This design was run with modified .lib files in place of the original ASAP7 PDK's. Gate delays, capacitances and power were changed (see the excerpt below), so these are not the results of the original ASAP7. The PDK's .lef, .gds and wire RC files are unchanged.

`config.mk`:
```
export PLATFORM = asap7
export DESIGN_NAME = svpwm_ref_sequencer
export DESIGN_NICKNAME = d
export VERILOG_FILES = /design/src/rtl/svpwm_ref_sequencer.sv
export SDC_FILE = /design/constraint.sdc
export NUM_CORES = 1
export LEC_CHECK = 0
export BC_NLDM_LIB_FILES = /design/modified/asap7sc7p5t_AO_RVT_FF_nldm_211120.lib /design/modified/asap7sc7p5t_INVBUF_RVT_FF_nldm_220122.lib /design/modified/asap7sc7p5t_OA_RVT_FF_nldm_211120.lib /design/modified/asap7sc7p5t_SIMPLE_RVT_FF_nldm_211120.lib /design/modified/asap7sc7p5t_SEQ_RVT_FF_nldm_220123.lib
export BUFFER_PORTS_ARGS = -buffer_cell BUFx3_ASAP7_75t_R
export CAP_MARGIN = 20
export CORE_ASPECT_RATIO = 1.4
export CORE_MARGIN = 1
export CORE_UTILIZATION = 64
export CORNER = BC
export CTS_CLUSTER_SIZE = 40
export DETAILED_ROUTE_END_ITERATION = 10
export PLACE_DENSITY = 0.84
export SLEW_MARGIN = 20
export SYNTH_ARGS = -nofsm -noshare
export SYNTH_HDL_FRONTEND = slang
export SYNTH_SLANG_ARGS = --single-unit
export TNS_END_PERCENT = 5
```
`constraint.sdc`:
```
# times in ps, capacitances in fF
create_clock -name CLK -period 1195 [get_ports CLK]
set_input_delay 179.25 -clock CLK [delete_from_list [all_inputs] [get_ports CLK]]
set_output_delay 179.25 -clock CLK [all_outputs]
set_load 2 [all_outputs]
```
`src/rtl/svpwm_ref_sequencer.sv`:
```
// svpwm_ref_sequencer: voltage reference (mag, angle) -> sector + dwell times.
// Macro SVPWM_SEQ_SYNC_EN: defined = commit waits for period_start.
module svpwm_ref_sequencer #(
  parameter int unsigned TIMP  = 250,
  parameter int unsigned LUT_W = 8
) (
  input  logic        CLK,
  input  logic        RST_N,
  input  logic        enable,
  input  logic        ref_valid,
  output logic        ref_ready,
  input  logic [7:0]  ref_mag,
  input  logic [10:0] ref_angle,
  input  logic        period_start,
  output logic [3:0]  sektor,
  output logic [7:0]  time_vector1,
  output logic [7:0]  time_vector2,
  output logic        ovm,
  output logic        err_angle,
  output logic        upd_pending
);

  localparam logic [7:0] TIMP_W = 8'(TIMP);
  localparam longint SC   = longint'(1) << 28;
  localparam longint PI_Q = 64'sd843314857;

  // Taylor series for sin(x), x in Q28 radians, elaboration only.
  function automatic longint sin_q(input longint x);
    longint term;
    longint acc;
    term = x;
    acc  = x;
    for (int n = 1; n <= 7; n++) begin
      term = (term * x) / SC;
      term = (term * x) / SC;
      term = -term / longint'((2 * n) * (2 * n + 1));
      acc  = acc + term;
    end
    return acc;
  endfunction

  // round(255 * sin(i*60/256 deg) / sin(60 deg))
  function automatic logic [7:0] lut_val(input int i);
    longint s;
    longint s60;
    longint r;
    s   = sin_q(longint'(i) * PI_Q / 768);
    s60 = sin_q(longint'(256) * PI_Q / 768);
    r   = (510 * s + s60) / (2 * s60);
    return r[7:0];
  endfunction

`ifdef SVPWM_SEQ_SYNC_EN
  typedef enum logic [2:0] {
    S_IDLE, S_M1, S_T1, S_M2, S_T2, S_CLP, S_WAIT
  } state_e;
`else
  typedef enum logic [2:0] {
    S_IDLE, S_M1, S_T1, S_M2, S_T2, S_CLP
  } state_e;
`endif

  state_e      state_q;
  logic [2:0]  sec_q;
  logic [7:0]  k_q;
  logic [7:0]  mag_q;
  logic [15:0] p_q;
  logic [7:0]  t1_q;
  logic [7:0]  t2_q;
  logic [3:0]  sektor_q;
  logic [7:0]  tv1_q;
  logic [7:0]  tv2_q;
  logic        ovm_q;
  logic        err_q;
`ifdef SVPWM_SEQ_SYNC_EN
  logic        ovmn_q;
  logic        upd_q;
`endif

  logic [LUT_W-1:0] lut_tab [257];

  for (genvar g = 0; g < 257; g++) begin : g_lut
    localparam logic [7:0] V = lut_val(g);
    assign lut_tab[g] = V;
  end

  logic [8:0]  lut_idx;
  logic [7:0]  lut_out;
  logic [15:0] prod8;
  logic [23:0] prod16;
  logic [8:0]  sum;
  logic        over;
  logic [7:0]  t2_clp;

  // M1 reads the mirrored entry, M2 the direct one: one LUT port.
  assign lut_idx = (state_q == S_M1) ? (9'd256 - {1'b0, k_q})
                                     : {1'b0, k_q};
  assign lut_out = (lut_idx <= 9'd256) ? lut_tab[lut_idx] : '0;

  // Shared product paths: 8x8 in M1/M2, 16x8 in T1/T2.
  assign prod8  = {8'd0, mag_q} * {8'd0, lut_out};
  assign prod16 = {8'd0, p_q} * {16'd0, TIMP_W};

  assign sum    = {1'b0, t1_q} + {1'b0, t2_q};
  assign over   = sum > {1'b0, TIMP_W};
  assign t2_clp = over ? (TIMP_W - t1_q) : t2_q;

  logic unused_lo;
  assign unused_lo = ^prod16[15:0];

  // Sequencer FSM with registered outputs.
  always_ff @(posedge CLK or negedge RST_N) begin
    if (!RST_N) begin
      state_q  <= S_IDLE;
      sec_q    <= '0;
      k_q      <= '0;
      mag_q    <= '0;
      p_q      <= '0;
      t1_q     <= '0;
      t2_q     <= '0;
      sektor_q <= '0;
      tv1_q    <= '0;
      tv2_q    <= '0;
      ovm_q    <= 1'b0;
      err_q    <= 1'b0;
`ifdef SVPWM_SEQ_SYNC_EN
      ovmn_q   <= 1'b0;
      upd_q    <= 1'b0;
`endif
    end else if (!enable) begin
      state_q  <= S_IDLE;
      sektor_q <= '0;
      tv1_q    <= '0;
      tv2_q    <= '0;
      ovm_q    <= 1'b0;
      err_q    <= 1'b0;
`ifdef SVPWM_SEQ_SYNC_EN
      upd_q    <= 1'b0;
`endif
    end else begin
      err_q <= 1'b0;
      unique case (state_q)
        S_IDLE: begin
          if (ref_valid) begin
            if (ref_angle >= 11'd1536) begin
              err_q <= 1'b1;
            end else begin
              sec_q   <= ref_angle[10:8];
              k_q     <= ref_angle[7:0];
              mag_q   <= ref_mag;
              state_q <= S_M1;
            end
          end
        end
        S_M1: begin
          p_q     <= prod8;
          state_q <= S_T1;
        end
        S_T1: begin
          t1_q    <= prod16[23:16];
          state_q <= S_M2;
        end
        S_M2: begin
          p_q     <= prod8;
          state_q <= S_T2;
        end
        S_T2: begin
          t2_q    <= prod16[23:16];
          state_q <= S_CLP;
        end
`ifdef SVPWM_SEQ_SYNC_EN
        S_CLP: begin
          t2_q    <= t2_clp;
          ovmn_q  <= over;
          upd_q   <= 1'b1;
          state_q <= S_WAIT;
        end
        S_WAIT: begin
          if (period_start) begin
            sektor_q <= {1'b0, sec_q};
            tv1_q    <= t1_q;
            tv2_q    <= t2_q;
            ovm_q    <= ovmn_q;
            upd_q    <= 1'b0;
            state_q  <= S_IDLE;
          end
        end
`else
        S_CLP: begin
          sektor_q <= {1'b0, sec_q};
          tv1_q    <= t1_q;
          tv2_q    <= t2_clp;
          ovm_q    <= over;
          state_q  <= S_IDLE;
        end
`endif
        default: state_q <= S_IDLE;
      endcase
    end
  end

  assign ref_ready    = enable && (state_q == S_IDLE);
  assign sektor       = sektor_q;
  assign time_vector1 = tv1_q;
  assign time_vector2 = tv2_q;
  assign ovm          = ovm_q;
  assign err_angle    = err_q;

`ifdef SVPWM_SEQ_SYNC_EN
  assign upd_pending  = upd_q;
`else
  logic unused_ps;
  assign unused_ps    = period_start;
  assign upd_pending  = 1'b0;
`endif

endmodule

```
`asap7_excerpts/config.mk`:
```
# From asap7/config.mk (excerpt)
# The design's config.mk overrides what is set with ?=.
export DONT_USE_CELLS          = *x1p*_ASAP7* *xp*_ASAP7*
export DONT_USE_CELLS          += SDF* ICG*
export MIN_ROUTING_LAYER       ?= M2
export MIN_CLK_ROUTING_LAYER   ?= M4
export MAX_ROUTING_LAYER       ?= M7
```
`asap7_excerpts/tech.lef`:
```
# From asap7/lef/asap7_tech_1x_201209.lef (excerpt)
LAYER M1
  TYPE ROUTING ;
  DIRECTION VERTICAL ;
  PITCH 0.036 ;
  WIDTH 0.018 ;
END M1
LAYER M2
  TYPE ROUTING ;
  DIRECTION HORIZONTAL ;
  WIDTH 0.018 ;
  PITCH 0.045 0.036 ;
END M2
LAYER M3
  TYPE ROUTING ;
  DIRECTION VERTICAL ;
  PITCH 0.036 ;
  WIDTH 0.018 ;
END M3
LAYER M4
  TYPE ROUTING ;
  DIRECTION HORIZONTAL ;
  PITCH 0.048 ;
  WIDTH 0.024 ;
END M4
LAYER M5
  TYPE ROUTING ;
  DIRECTION VERTICAL ;
  PITCH 0.048 ;
  WIDTH 0.024 ;
END M5
LAYER M6
  TYPE ROUTING ;
  DIRECTION HORIZONTAL ;
  PITCH 0.064 ;
  WIDTH 0.032 ;
END M6
LAYER M7
  TYPE ROUTING ;
  DIRECTION VERTICAL ;
  PITCH 0.064 ;
  WIDTH 0.032 ;
  TYPE ROUTING ;
  DIRECTION VERTICAL ;
END M7
# From asap7/lef/asap7sc7p5t_28_R_1x_220121a.lef (excerpt)
SITE asap7sc7p5t
  CLASS CORE ;
  SIZE 0.054 BY 0.270 ;
END asap7sc7p5t
```
`asap7_excerpts/setRC.tcl`:
```
# From asap7/setRC.tcl (excerpt)
# kohm/um and fF/um, for estimates until the routed wires are extracted.
set_layer_rc -layer M2 -resistance 4.62311E-02 -capacitance 1.84542E-01
set_layer_rc -layer M3 -resistance 3.63251E-02 -capacitance 1.53955E-01
set_layer_rc -layer M4 -resistance 2.03083E-02 -capacitance 1.89434E-01
set_layer_rc -layer M5 -resistance 1.93005E-02 -capacitance 1.71593E-01
set_layer_rc -layer M6 -resistance 1.18619E-02 -capacitance 1.76146E-01
set_layer_rc -layer M7 -resistance 1.25311E-02 -capacitance 1.47030E-01
set_wire_rc -signal -resistance 3.23151E-02 -capacitance 1.73323E-01
set_wire_rc -clock -resistance 5.13971E-02 -capacitance 1.44549E-01
```
`asap7_excerpts/modified/cells.lib`:
```
/* modified .lib (not the original values) */
/* Excerpt of the modified library that the flow read. Cells: for some kinds of gate, the type with
   the most total area after synthesis of run 1. It also covers part of the worst setup path after
   synthesis of run 1. Some of that path's arcs have their delay table, with only the index points
   near the path's slews and loads. Where several tables fit an arc's edges, the slowest sets its
   delay; tables that set no delay on this path are left out. Further tables are examples, with
   their first few index points only. Units and nominal conditions, the same in each file, are given
   once. Everything else is left out. */
/* /design/modified/asap7sc7p5t_AO_RVT_FF_nldm_211120.lib (modified) */
library (asap7sc7p5t_AO_RVT_FF_nldm_211120) {
  delay_model : table_lookup;
  capacitive_load_unit (1,ff);
  leakage_power_unit : "1pW";
  time_unit : "1ps";
  voltage_unit : "1V";
  input_threshold_pct_fall : 50;
  input_threshold_pct_rise : 50;
  nom_voltage : 0.77;
  output_threshold_pct_fall : 50;
  output_threshold_pct_rise : 50;
  slew_lower_threshold_pct_fall : 10;
  slew_lower_threshold_pct_rise : 10;
  slew_upper_threshold_pct_fall : 90;
  slew_upper_threshold_pct_rise : 90;
  lu_table_template (delay_template_7x7_x1) {
    variable_1 : input_net_transition;
    variable_2 : total_output_net_capacitance;
  }
  cell (AO21x1_ASAP7_75t_R) {
    area : 0.08748;
    leakage_power () {
      value : 49.2091;
    }
    pin (Y) {
      direction : output;
      function : "(A1 * A2) + (B)";
      timing () {
        related_pin : "A2";
        timing_sense : positive_unate;
        timing_type : combinational;
        cell_fall (delay_template_7x7_x1) {
          index_1 ("5, 10");
          index_2 ("0.72, 1.44, 2.88");
          values ( \
            "13.6557, 15.848, 19.66", \
            "15.0437, 17.2277, 21.0275" \
          );
        }
      }
    }
    pin (A1) {
      direction : input;
      capacitance : 0.75021;
    }
    pin (A2) {
      direction : input;
      capacitance : 0.767349;
    }
    pin (B) {
      direction : input;
      capacitance : 0.7677;
    }
  }
}
/* /design/modified/asap7sc7p5t_INVBUF_RVT_FF_nldm_220122.lib (modified) */
library (asap7sc7p5t_INVBUF_RVT_FF_nldm_211120) {
  lu_table_template (delay_template_7x7_x1) {
    variable_1 : input_net_transition;
    variable_2 : total_output_net_capacitance;
  }
  cell (BUFx2_ASAP7_75t_R) {
    area : 0.0729;
    leakage_power () {
      value : 78.2807;
    }
    pin (Y) {
      direction : output;
      function : "A";
    }
    pin (A) {
      direction : input;
      capacitance : 0.82517;
    }
  }
  cell (BUFx3_ASAP7_75t_R) {
    area : 0.08748;
    pin (Y) {
      direction : output;
      function : "A";
      timing () {
        related_pin : "A";
        timing_sense : positive_unate;
        timing_type : combinational;
        cell_fall (delay_template_7x7_x1) {
          index_1 ("5, 10, 20");
          index_2 ("5.76, 11.52");
          values ( \
            "15.677, 20.2348", \
            "17.2049, 21.7645", \
            "20.1362, 24.708" \
          );
        }
      }
    }
    pin (A) {
      direction : input;
      capacitance : 0.991724;
    }
  }
  cell (INVx1_ASAP7_75t_R) {
    area : 0.04374;
    leakage_power () {
      value : 27.0714;
    }
    pin (Y) {
      direction : output;
      function : "!A";
      timing () {
        related_pin : "A";
        timing_sense : negative_unate;
        timing_type : combinational;
        cell_rise (delay_template_7x7_x1) {
          index_1 ("5, 10, 20");
          index_2 ("0.72, 1.44");
          values ( \
            "5.92027, 8.17137", \
            "7.60503, 10.0883", \
            "9.98929, 13.2878" \
          );
        }
      }
    }
    pin (A) {
      direction : input;
      capacitance : 0.868319;
    }
  }
}
/* /design/modified/asap7sc7p5t_OA_RVT_FF_nldm_211120.lib (modified) */
library (asap7sc7p5t_OA_RVT_FF_nldm_211120) {
  lu_table_template (delay_template_7x7_x1) {
    variable_1 : input_net_transition;
    variable_2 : total_output_net_capacitance;
  }
  cell (OA211x2_ASAP7_75t_R) {
    area : 0.11664;
    pin (Y) {
      direction : output;
      function : "(A1 * B * C) + (A2 * B * C)";
      timing () {
        related_pin : "C";
        timing_sense : positive_unate;
        timing_type : combinational;
        when : "(A1 * A2 * B)";
        cell_fall (delay_template_7x7_x1) {
          index_1 ("10, 20, 40");
          index_2 ("1.44, 2.88, 5.76");
          values ( \
            "30.6775, 33.7995, 38.7506", \
            "34.1879, 37.3151, 42.25", \
            "41.7792, 44.9085, 49.8294" \
          );
        }
      }
    }
    pin (A1) {
      direction : input;
      capacitance : 0.638576;
    }
    pin (A2) {
      direction : input;
      capacitance : 0.673094;
    }
    pin (B) {
      direction : input;
      capacitance : 0.51568;
    }
    pin (C) {
      direction : input;
      capacitance : 0.527768;
    }
  }
  cell (OA21x2_ASAP7_75t_R) {
    area : 0.10206;
    leakage_power () {
      value : 56.8286;
    }
    pin (Y) {
      direction : output;
      function : "(A1 * B) + (A2 * B)";
    }
    pin (A1) {
      direction : input;
      capacitance : 0.729661;
    }
    pin (A2) {
      direction : input;
      capacitance : 0.765218;
    }
    pin (B) {
      direction : input;
      capacitance : 0.750859;
    }
  }
}
/* /design/modified/asap7sc7p5t_SIMPLE_RVT_FF_nldm_211120.lib (modified) */
library (asap7sc7p5t_SIMPLE_RVT_FF_nldm_250407) {
  lu_table_template (delay_template_7x7) {
    variable_1 : input_net_transition;
    variable_2 : total_output_net_capacitance;
  }
  power_lut_template (power_template_7x7) {
    variable_1 : input_transition_time;
    variable_2 : total_output_net_capacitance;
  }
  cell (AND2x2_ASAP7_75t_R) {
    area : 0.08748;
    cell_leakage_power : 54.8337;
    leakage_power () {
      value : 54.8337;
    }
    pin (Y) {
      direction : output;
      function : "(A * B)";
    }
    pin (A) {
      direction : input;
      capacitance : 0.537251;
    }
    pin (B) {
      direction : input;
      capacitance : 0.54816;
    }
  }
  cell (AND4x2_ASAP7_75t_R) {
    area : 0.11664;
    pin (Y) {
      direction : output;
      function : "(A * B * C * D)";
      timing () {
        related_pin : "D";
        timing_sense : positive_unate;
        timing_type : combinational;
        cell_rise (delay_template_7x7) {
          index_1 ("10, 20, 40");
          index_2 ("2.88, 5.76, 11.52");
          values ( \
            "43.773, 51.4947, 64.514", \
            "45.2864, 53.0053, 66.0259", \
            "47.7269, 55.5196, 68.5922" \
          );
        }
      }
    }
    pin (A) {
      direction : input;
      capacitance : 0.624006;
    }
    pin (B) {
      direction : input;
      capacitance : 0.58296;
    }
    pin (C) {
      direction : input;
      capacitance : 0.580799;
    }
    pin (D) {
      direction : input;
      capacitance : 0.597643;
    }
  }
  cell (FAx1_ASAP7_75t_R) {
    area : 0.20412;
    cell_leakage_power : 125.07;
    leakage_power () {
      value : 125.07;
    }
    pin (CON) {
      direction : output;
      function : "(!A * !B) + (!A * !CI) + (!B * !CI)";
      internal_power () {
        related_pin : "CI";
        rise_power (power_template_7x7) {
          index_1 ("5, 10");
          index_2 ("0.72, 1.44, 2.88");
          values ( \
            "0.642727, 0.647154, 0.650414", \
            "0.633269, 0.64021, 0.646206" \
          );
        }
      }
    }
    pin (SN) {
      direction : output;
      function : "(A * B * !CI) + (A * !B * CI) + (!A * B * CI) + (!A * !B * !CI)";
    }
    pin (A) {
      direction : input;
      capacitance : 1.94112;
    }
    pin (B) {
      direction : input;
      capacitance : 2.12988;
    }
    pin (CI) {
      direction : input;
      capacitance : 1.56873;
    }
  }
  cell (MAJx2_ASAP7_75t_R) {
    area : 0.13122;
    pin (Y) {
      direction : output;
      function : "(A * B) + (A * C) + (B * C)";
      timing () {
        related_pin : "A";
        timing_sense : positive_unate;
        timing_type : combinational;
        when : "(B * !C)";
        cell_fall (delay_template_7x7) {
          index_1 ("20, 40, 80");
          index_2 ("1.44, 2.88");
          values ( \
            "26.2967, 29.1516", \
            "32.1163, 35.0685", \
            "40.2457, 43.3094" \
          );
        }
      }
    }
    pin (A) {
      direction : input;
      capacitance : 0.627085;
    }
    pin (B) {
      direction : input;
      capacitance : 1.18816;
    }
    pin (C) {
      direction : input;
      capacitance : 1.02321;
    }
  }
  cell (NAND2x1_ASAP7_75t_R) {
    area : 0.08748;
    cell_leakage_power : 36.5114;
    leakage_power () {
      value : 36.5114;
    }
    pin (Y) {
      direction : output;
      function : "(!A) + (!B)";
    }
    pin (A) {
      direction : input;
      capacitance : 1.1653;
    }
    pin (B) {
      direction : input;
      capacitance : 1.16699;
    }
  }
  cell (NAND3x1_ASAP7_75t_R) {
    area : 0.16038;
    pin (Y) {
      direction : output;
      function : "(!A) + (!B) + (!C)";
      timing () {
        related_pin : "B";
        timing_sense : negative_unate;
        timing_type : combinational;
        cell_rise (delay_template_7x7) {
          index_1 ("5, 10, 20, 40");
          index_2 ("0.72, 1.44");
          values ( \
            "9.48305, 11.5567", \
            "11.0631, 13.1535", \
            "14.2111, 16.5287", \
            "18.8962, 21.8724" \
          );
        }
      }
    }
    pin (A) {
      direction : input;
      capacitance : 1.53433;
    }
    pin (B) {
      direction : input;
      capacitance : 1.49252;
    }
    pin (C) {
      direction : input;
      capacitance : 1.44008;
    }
  }
  cell (NOR2x1_ASAP7_75t_R) {
    area : 0.08748;
    cell_leakage_power : 36.2396;
    leakage_power () {
      value : 36.2396;
    }
    pin (Y) {
      direction : output;
      function : "(!A * !B)";
      timing () {
        related_pin : "A";
        timing_sense : negative_unate;
        timing_type : combinational;
        cell_rise (delay_template_7x7) {
          index_1 ("5, 10, 20");
          index_2 ("0.72, 1.44");
          values ( \
            "6.86443, 8.7756", \
            "8.09743, 10.0696", \
            "9.68593, 12.0373" \
          );
        }
      }
      internal_power () {
        related_pin : "B";
        rise_power (power_template_7x7) {
          index_1 ("5, 10");
          index_2 ("0.72, 1.44");
          values ( \
            "0.728471, 0.745306", \
            "0.709754, 0.723715" \
          );
        }
      }
    }
    pin (A) {
      direction : input;
      capacitance : 1.51432;
    }
    pin (B) {
      direction : input;
      capacitance : 1.53482;
    }
  }
  cell (OR2x2_ASAP7_75t_R) {
    area : 0.08748;
    cell_leakage_power : 68.3514;
    leakage_power () {
      value : 68.3514;
    }
    pin (Y) {
      direction : output;
      function : "(A) + (B)";
      timing () {
        related_pin : "B";
        timing_sense : positive_unate;
        timing_type : combinational;
        cell_fall (delay_template_7x7) {
          index_1 ("10, 20");
          index_2 ("1.44, 2.88");
          values ( \
            "15.9441, 18.1506", \
            "18.6704, 20.8645" \
          );
        }
      }
    }
    pin (A) {
      direction : input;
      capacitance : 0.614307;
    }
    pin (B) {
      direction : input;
      capacitance : 0.612085;
    }
  }
  cell (TIEHIx1_ASAP7_75t_R) {
    area : 0.04374;
    cell_leakage_power : 0.700525;
    leakage_power () {
      value : 0.700525;
    }
    pin (H) {
      direction : output;
      function : "1";
    }
  }
  cell (XNOR2x2_ASAP7_75t_R) {
    area : 0.16038;
    cell_leakage_power : 67.9206;
    leakage_power () {
      value : 67.9206;
    }
    pin (Y) {
      direction : output;
      function : "(A * B) + (!A * !B)";
      timing () {
        related_pin : "B";
        timing_sense : negative_unate;
        timing_type : combinational;
        when : "!A";
        cell_fall (delay_template_7x7) {
          index_1 ("20, 40");
          index_2 ("5.76, 11.52");
          values ( \
            "42.8064, 51.9815", \
            "46.0087, 55.1759" \
          );
        }
      }
    }
    pin (A) {
      direction : input;
      capacitance : 1.47185;
    }
    pin (B) {
      direction : input;
      capacitance : 1.3795;
    }
  }
}
/* /design/modified/asap7sc7p5t_SEQ_RVT_FF_nldm_220123.lib (modified) */
library (asap7sc7p5t_SEQ_RVT_FF_nldm_220123) {
  lu_table_template (delay_template_7x7) {
    variable_1 : input_net_transition;
    variable_2 : total_output_net_capacitance;
  }
  power_lut_template (passive_power_template_7x1) {
    variable_1 : input_transition_time;
  }
  cell (DFFASRHQNx1_ASAP7_75t_R) {
    area : 0.37908;
    leakage_power () {
      value : 154.444;
    }
    pin (QN) {
      direction : output;
      function : "IQN";
      timing () {
        related_pin : "CLK";
        timing_sense : non_unate;
        timing_type : rising_edge;
        cell_fall (delay_template_7x7) {
          index_1 ("5, 10");
          index_2 ("2.88, 5.76");
          values ( \
            "49.0944, 59.2094", \
            "50.7092, 60.8211" \
          );
        }
      }
    }
    pin (CLK) {
      direction : input;
      capacitance : 0.689318;
      internal_power () {
        when : "(!D * !RESETN * !SETN * !QN)";
        rise_power (passive_power_template_7x1) {
          index_1 ("5, 10");
          values ( \
            "0.458265, 0.451634" \
          );
        }
      }
    }
    pin (D) {
      direction : input;
      capacitance : 0.854098;
    }
    pin (RESETN) {
      direction : input;
      capacitance : 1.09999;
    }
    pin (SETN) {
      direction : input;
      capacitance : 1.59531;
    }
    ff (IQN,IQNN) {
      clear : "!SETN";
      clocked_on : "CLK";
      next_state : "!D";
      preset : "!RESETN";
    }
  }
}
```
(results with the modified .lib)
Cells and area after synthesis of run 1, for the excerpt's cell types
Instances and area
  DFFASRHQNx1: count 75, area 28.431 um^2
  FAx1: count 81, area 16.534 um^2
  NOR2x1: count 113, area 9.885 um^2
  XNOR2x2: count 59, area 9.462 um^2
  AO21x1: count 89, area 7.786 um^2
  AND2x2: count 73, area 6.386 um^2
  BUFx2: count 87, area 6.342 um^2
  INVx1: count 134, area 5.861 um^2
  NAND2x1: count 66, area 5.774 um^2
  OA21x2: count 47, area 4.797 um^2
  OR2x2: count 53, area 4.636 um^2
  OA211x2: count 33, area 3.849 um^2
  MAJx2: count 27, area 3.543 um^2
  BUFx3: count 13, area 1.137 um^2
  NAND3x1: count 6, area 0.962 um^2
  AND4x2: count 2, area 0.233 um^2
  TIEHIx1: count 1, area 0.044 um^2
  types not in the excerpt (30): count 384, area 48.683 um^2
  all cells: count 1343, area 164.346 um^2

Worst setup path after synthesis of run 1, arc by arc
No wires, ideal clock.
Launch
  path kind: flip-flop to flip-flop
  launch clock arrival: 0.0 ps
Arc by arc
  DFFASRHQNx1: arc CLK to QN, edge in and out rise to fall, input transition 0.0 ps, load 4.47 fF, cell delay 53.1 ps, output arrival 53.1 ps
  NAND3x1: arc B to Y, edge in and out fall to rise, input transition 36.1 ps, load 1.42 fF, cell delay 20.8 ps, output arrival 73.8 ps
  AND4x2: arc D to Y, edge in and out rise to rise, input transition 22.9 ps, load 4.51 fF, cell delay 50.0 ps, output arrival 123.8 ps
  XNOR2x2: arc B to Y, edge in and out rise to fall, input transition 31.7 ps, load 7.80 fF, cell delay 47.9 ps, output arrival 171.8 ps
  BUFx6f: arc A to Y, edge in and out fall to fall, input transition 29.9 ps, load 7.08 fF, cell delay 19.9 ps, output arrival 191.7 ps
  BUFx3: arc A to Y, edge in and out fall to fall, input transition 9.7 ps, load 7.77 fF, cell delay 18.7 ps, output arrival 210.4 ps
  OA211x2: arc C to Y, edge in and out fall to fall, input transition 15.2 ps, load 0.66 fF, cell delay 30.8 ps, output arrival 241.2 ps
  OR4x1: arc C to Y, edge in and out fall to fall, input transition 9.9 ps, load 1.44 fF, cell delay 25.9 ps, output arrival 267.1 ps
  NAND3x1: arc B to Y, edge in and out fall to rise, input transition 12.4 ps, load 1.14 fF, cell delay 13.1 ps, output arrival 280.2 ps
  AO211x2: arc C to Y, edge in and out rise to rise, input transition 18.4 ps, load 1.98 fF, cell delay 21.0 ps, output arrival 301.1 ps
  AND3x1: arc B to Y, edge in and out rise to rise, input transition 11.3 ps, load 0.99 fF, cell delay 27.5 ps, output arrival 328.6 ps
  BUFx3: arc A to Y, edge in and out rise to rise, input transition 16.0 ps, load 11.29 fF, cell delay 23.2 ps, output arrival 351.7 ps
  [6 not listed]
  MAJx2: arc A to Y, edge in and out fall to fall, input transition 36.6 ps, load 1.02 fF, cell delay 30.3 ps, output arrival 618.7 ps
  MAJx2: arc C to Y, edge in and out fall to fall, input transition 9.7 ps, load 2.27 fF, cell delay 25.1 ps, output arrival 643.9 ps
  MAJx2: arc C to Y, edge in and out fall to fall, input transition 13.7 ps, load 1.02 fF, cell delay 23.7 ps, output arrival 667.6 ps
  MAJx2: arc C to Y, edge in and out fall to fall, input transition 10.3 ps, load 2.27 fF, cell delay 25.3 ps, output arrival 692.9 ps
  MAJx2: arc C to Y, edge in and out fall to fall, input transition 14.1 ps, load 1.02 fF, cell delay 23.8 ps, output arrival 716.7 ps
  MAJx2: arc C to Y, edge in and out fall to fall, input transition 10.7 ps, load 2.07 fF, cell delay 25.0 ps, output arrival 741.7 ps
  OR2x2: arc B to Y, edge in and out fall to fall, input transition 12.9 ps, load 1.31 fF, cell delay 16.5 ps, output arrival 758.3 ps
  AO21x1: arc A2 to Y, edge in and out fall to fall, input transition 7.0 ps, load 0.53 fF, cell delay 13.6 ps, output arrival 771.9 ps
  AO22x1: arc B1 to Y, edge in and out fall to fall, input transition 6.5 ps, load 2.49 fF, cell delay 23.8 ps, output arrival 795.7 ps
  MAJx2: arc C to Y, edge in and out fall to fall, input transition 16.6 ps, load 0.67 fF, cell delay 23.8 ps, output arrival 819.6 ps
  OA211x2: arc A2 to Y, edge in and out fall to fall, input transition 7.8 ps, load 1.50 fF, cell delay 24.7 ps, output arrival 844.3 ps
  AOI21x1: arc B to Y, edge in and out fall to rise, input transition 12.3 ps, load 0.85 fF, cell delay 10.1 ps, output arrival 854.3 ps
End of the path
  arrival time: 854.3 ps
  required time: 1178.5 ps
  slack: 324.2 ps

(results with the modified .lib)
==> results of run 1 <==
## sequential cells by signal, summed over array words and instances (netlist names)
name          cells
err_angle         1
k_q               8
mag_q             8
ovm               1
p_q              16
sec_q             3
sektor            3
state_q           3
t1_q              8
t2_q              8
time_vector1      8
time_vector2      8
## Yosys cell counts (all sizes together), types with 33 or more instances
library cell and number:
OR3 45, AND3 42, XOR2 41, DFFASRHQN 75, BUF 103, NOR2 113, FA 81, OA211 33
AND2 73, NAND2 66, XNOR2 61, OR2 53, OA21 47, AO21 89, INV 135
## critical path, cell delays in order (launching register included)
cell,delay [ps]
DFFASRHQNx1,46
BUFx3,37
NAND3x1,62
AND4x2,59
XNOR2x2,82
AND4x1,56
OR3x1,15
AND5x2,43
AO211x2,25
AND3x1,74
NOR2x1,26
FAx1,72
XOR2x2,45
FAx1,69
INVx1,29
FAx1,31
MAJx2,31
MAJx2,26
MAJx2,24
MAJx2,26
MAJx2,25
MAJx2,26
OR2x2,17
AO21x1,14
AO22x1,25
MAJx2,25
OA211x2,25
AOI21x1,11
## metal layers
layer | GRT usage, % | vias up
M1 | - | 4486
M4 | 1.225 | 131
M5 | 5.400 | 0
M6 | 0 | 0
M7 | 0 | -
M3 | 29.76 | 877
M2 | 24.08 | 6817
## logic make-up (layout without fill, tap and decap cells)
| kind of cell | after synthesis | after routing | share of synthesized area, % |
|---|---|---|---|
| compound gates | 351 | 351 | 25.90 |
| xor+xnor | 102 | 102 | 9.980 |
| fa+ha+maj | 108 | 108 | 12.22 |
| buf+inv | 238 | 211 | 8.401 |
| flops | 75 | 75 | 17.30 |
| other cells | 2 | 77 | 0.05323 |
| simple gates | 467 | 467 | 26.15 |
## worst max path at each step
stage / startpoint / cells past startpoint / slack, ps / end
floorplan: k_q[1] / 29 / 324 / p_q[15]
global placement: k_q[1] / 27 / 142 / p_q[15]
detailed placement: k_q[1] / 27 / 129 / p_q[15]
CTS: k_q[1] / 27 / 121 / p_q[15]
global route: k_q[1] / 27 / 89 / p_q[15]
finish: k_q[1] / 27 / 116 / p_q[15]
## cell type report
class	instances	area [um2]	area share [%]
flip-flops and latches	75	28.43	16.67
repair buffers	60	5.307	3.111
clock buffers	11	1.064	0.6239
multi-input cells	1028	122.0	71.52
clock inverters	5	0.4666	0.2735
inverters	135	5.919	3.470
tie cells	77	3.368	1.974
well taps	138	4.024	2.359
## per-stage QoR
stage                     util [%]  cells  hold WS, ps  cell area (um2)  setup WS [ps]
after detailed placement     67.22   1513        43.21            169.1          129.3
after global routing         67.83   1529        43.37            170.6          88.99
after CTS                    67.83   1529        43.10            170.6          120.6
after floorplan                  -   1418        41.74            167.6          324.2
final                        67.83   1529        42.07            170.6          115.7
after global placement       67.17   1512        42.79            168.9          142.3
==> results.json, run 1 <==
{
  "nets": 1491,
  "ys_seq_area_share_pct": 17.30,
  "via_count": 12310,
  "crit_fanout": 34,
  "post-synth-top-area-cell": "DFFASRHQNx1",
  "antennaDiodeCount": 0,
  "grt_max_degree": 44,
  "setup_viol": 0,
  "tightestPinTransition_ps": 237.1,
  "wl_per_cell_um": 2.195,
  "status": "complete, no violations",
  "clockBufferDepth": 2,
  "synth_top_cell_area_share_pct": 17.30,
  "ys_warn_count": 1,
  "cts_tree": "built",
  "grt-ovfl-total": 0,
  "synthToLayoutAreaGrowth_pct": 3.806,
  "r2r-end": "p_q[15]",
  "worstHoldPathCells": 1,
  "fin_setup_tns_ps": 0,
  "die_h_um": 20.96,
  "num_rows": 69,
  "clock_sinks": 75,
  "slew_viol_final": 0,
  "cts_root_buffer": "BUFx4",
  "end_kind": "register",
  "fmax_mhz": 926.5,
  "rrSetupSlack_ps": 116,
  "insertion_delay_ps": 52,
  "drt_iter0_markers": 419,
  "syn-mean-instance-area_um2": 0.1224,
  "final_layout_size_suffix_gt1_share_pct": 31.27,
  "wl_m3_um": 1924,
  "top_layer": "M5",
  "postCtsSetupBuffers": 0,
  "cts_hold_buf": 0,
  "path_class": "register to register",
  "die_area_um2": 325.8,
  "min_from": "sec_q[2]",
  "first_pass_iters": 4,
  "clk_pin_slew_ps": 24,
  "drt-total-wl_um": 3356,
  "fill_cells": 1322,
  "dpl.hpwl_um": 2609,
  "track_usage_pct": 12.56,
  "rsz0062_at_grt": "no",
  "arrival_ps": 1114,
  "htreeDepth": 3,
  "max_slew_margin_pct": 25.90,
  "startpoint_type": "register",
  "core_um2": 251.5,
  "reg2reg_from": "k_q[1]",
  "fin_skew_ps": 5.729,
  "max_cap_violations": 0,
  "hold_violations": 0,
  "layout.cells.most_common_list": "INVx1 (134), NOR2x1 (113), AO21x1 (89)",
  "portBuffers": 44,
  "pin_count": 48,
  "first_global_vias": 11510,
  "floorplan.initialDensity_pct": 65.35,
  "ys_async_sr_fraction_pct": 100.0,
  "period_needed_ps": 1079,
  "ys.flop_type": "DFFASRHQNx1",
  "hold_class": "register to register",
  "die_x_um": 15.54,
  "dr_wl_m4_um": 293,
  "min_period_over_period_pct": 90.32,
  "synth-seq-cells": 75,
  "hold_end": "sektor[2]",
  "netlist_area_um2": 164.3,
  "gp_congestion": 0.5996,
  "required_ps": 1229,
  "syn_inst": 1343,
  "reg2reg_depth": 27,
  "cts_made_buffers": 9,
  "drt-m2-wl_um": 942,
  "ant_nets": 0,
  "grt_pass1_wl_um": 5445,
  "vias_per_cell": 8.052,
  "synthDistinctLibCells": 47,
  "drc_errors": 0,
  "final_common_cell": "INVx1",
  "ys_top_cells_by_area": "DFFASRHQNx1 (17%), FAx1 (10%), NOR2x1 (6.0%), XNOR2x2 (5.8%), AO21x1 (4.7%)",
  "cts.repair.resized": 0
}
Power of run 1 is left out: the tool's default activity adds up to more than one toggle a clock period on the data nets, which glitch-free logic cannot reach.
==> run 2: changes to the inputs <==
- PLACE_DENSITY: 0.84 -> 0.82
- SETUP_SLACK_MARGIN: default -> 5.0
(results with the modified .lib)
==> run 2 against run 1 <==
  * Cell area increased by 0.26%
  * Die area unchanged
  * Hold slack better by 0.12 ps
  * Critical path depth is the same
  * Final cell count fell by 0.13%
  * Via count increased by 0.51%
  * Maximum frequency grew 0.11%
  * Clock skew rose by 2.1 ps
  * Utilization increased by 0.18 points
  * Sequential cell count did not move
  * Critical path type unchanged
  * Critical endpoint unchanged
==> results.json, run 2 (synthesis results as in run 1) <==
{
  "clock_sinks": 75,
  "vias_per_cell": 8.103,
  "status": "complete, no violations",
  "dp.cells": 1511,
  "grt_max_degree": 44,
  "fin_cells": 1527,
  "critPathMaxStageDelay_ps": 84,
  "r2r-end": "p_q[15]",
  "die_x_um": 15.54,
  "cts_hold_buf": 0,
  "num_rows": 69,
  "fin_setup_tns_ps": 0,
  "floorplan.initialDensity_pct": 65.35,
  "synthToLayoutAreaGrowth_pct": 4.081,
  "end_kind": "register",
  "cts_made_buffers": 9,
  "cts_tree": "built",
  "dpl-instance-area_um2": 168.8,
  "dpl.hpwl_um": 2615,
  "portBuffers": 44,
  "hold_class": "register to register",
  "cts_root_buffer": "BUFx4",
  "die_area_um2": 325.8,
  "crit_start": "k_q[1]",
  "final_layout_size_suffix_gt1_share_pct": 31.17,
  "hold_violations": 0,
  "min_period_over_period_pct": 90.22,
  "fmax_mhz": 927.5,
  "rsz0062_at_grt": "no",
  "required_ps": 1232,
  "arrival_ps": 1115,
  "period_needed_ps": 1078,
  "grt_pass1_wl_um": 5514,
  "fill_cells": 1394,
  "ant_nets": 0,
  "core_um2": 251.5,
  "reg2reg_from": "k_q[1]",
  "gp_congestion": 0.6081,
  "grt-ovfl-total": 0,
  "drt-total-wl_um": 3392,
  "postCtsSetupBuffers": 0,
  "track_usage_pct": 12.68,
  "rrSetupSlack_ps": 117,
  "clk_pin_slew_ps": 27,
  "pin_count": 48,
  "final-seq-area_um2": 28.43,
  "largest-register": "p_q",
  "tightestPinTransition_ps": 241.7,
  "clockBufferDepth": 2,
  "layout.cells.most_common_list": "INVx1 (134), NOR2x1 (113), AO21x1 (89)",
  "slowest_stage": "XNOR2x2",
  "startpoint_type": "register",
  "wl_per_cell_um": 2.221,
  "cts.repair.resized": 0,
  "path_class": "register to register",
  "drc_errors": 0,
  "multi_input_area_um2": 122.0,
  "largest_reg_flops": 16,
  "antennaDiodeCount": 0,
  "final_common_cell": "INVx1",
  "first_pass_iters": 4,
  "reg2reg_depth": 27,
  "fin_skew_ps": 7.862,
  "via_count": 12370,
  "slew_viol_final": 0,
  "cp_top_family": "adder cells",
  "max_cap_violations": 0,
  "crit_cells": 27,
  "first_global_vias": 11570,
  "crit_fanout": 34,
  "setup_viol": 0,
  "endpoint": "p_q[15]",
  "crit_path_frequent_cell": "MAJx2",
  "max_slew_margin_pct": 24.47,
  "nets": 1489,
  "cp_num_buf_inv": 2,
  "insertion_delay_ps": 55,
  "drt_iter0_markers": 448,
  "fin_area_um2": 171.1,
  "die_h_um": 20.96,
  "htreeDepth": 3
}
## run 2: changes by cell type in the layout (fill, tap and decap cells not counted), sizes merged
cell,change
CKINVDC,+2
INV,-1
BUF,-3
## run 2: how the worst min path moves through the flow
| stage | from | end | slack [ps] | cells after the start |
|---|---|---|---|---|
| after floorplan | time_vector2[1] | time_vector2[1] | 42 | 1 |
| after global placement | time_vector2[1] | time_vector2[1] | 43 | 1 |
| after detailed placement | time_vector2[1] | time_vector2[1] | 43 | 1 |
| after CTS | sec_q[0] | sektor[0] | 42 | 1 |
| after global routing | sec_q[0] | sektor[0] | 42 | 1 |
| final | sec_q[0] | sektor[0] | 42 | 1 |
## run 2: final cells by class
cell class              instances  share of cell area, %
well taps                     138                  2.353
tie cells                      77                  1.969
inverters                     135                  3.461
clock inverters                 6                 0.6222
clock buffers                  10                 0.6734
flip-flops and latches         75                  16.62
multi-input cells            1028                  71.33
repair buffers                 58                  2.966
## run 2: metrics by stage
step | hold slack [ps] | util (%) | worst slack [ps]
global route | 41.60 | 68.01 | 81.01
finish | 42.19 | 68.01 | 116.8
global placement | 42.82 | 67.13 | 140.9
detailed placement | 43.31 | 67.13 | 131.1
CTS | 42.02 | 68.01 | 121.6
floorplan | 41.74 | - | 324.2
## run 2: layer usage
metal / wire [um] / up-vias / track usage (%)
M7: 0 / - / 0
M3: 1959 / 879 / 30.26
M5: 182 / 3 / 5.000
M4: 291 / 143 / 1.669
M1: - / 4482 / -
M2: 957 / 6867 / 24.06
M6: 1 / 0 / 0
## run 2: worst register-to-register path, stage by stage, from the launching register on
cell	delay, ps
DFFASRHQNx1	46
BUFx3	36
NAND3x1	65
AND4x2	63
XNOR2x2	85
AND4x1	58
OR3x1	14
AND5x2	43
AO211x2	24
AND3x1	75
NOR2x1	30
FAx1	71
XOR2x2	44
FAx1	69
INVx1	28
FAx1	31
MAJx2	32
MAJx2	26
MAJx2	25
MAJx2	26
MAJx2	25
MAJx2	26
OR2x2	17
AO21x1	14
AO22x1	25
MAJx2	25
OA211x2	25
AOI21x1	11
Power of run 2 is left out for the same reason.
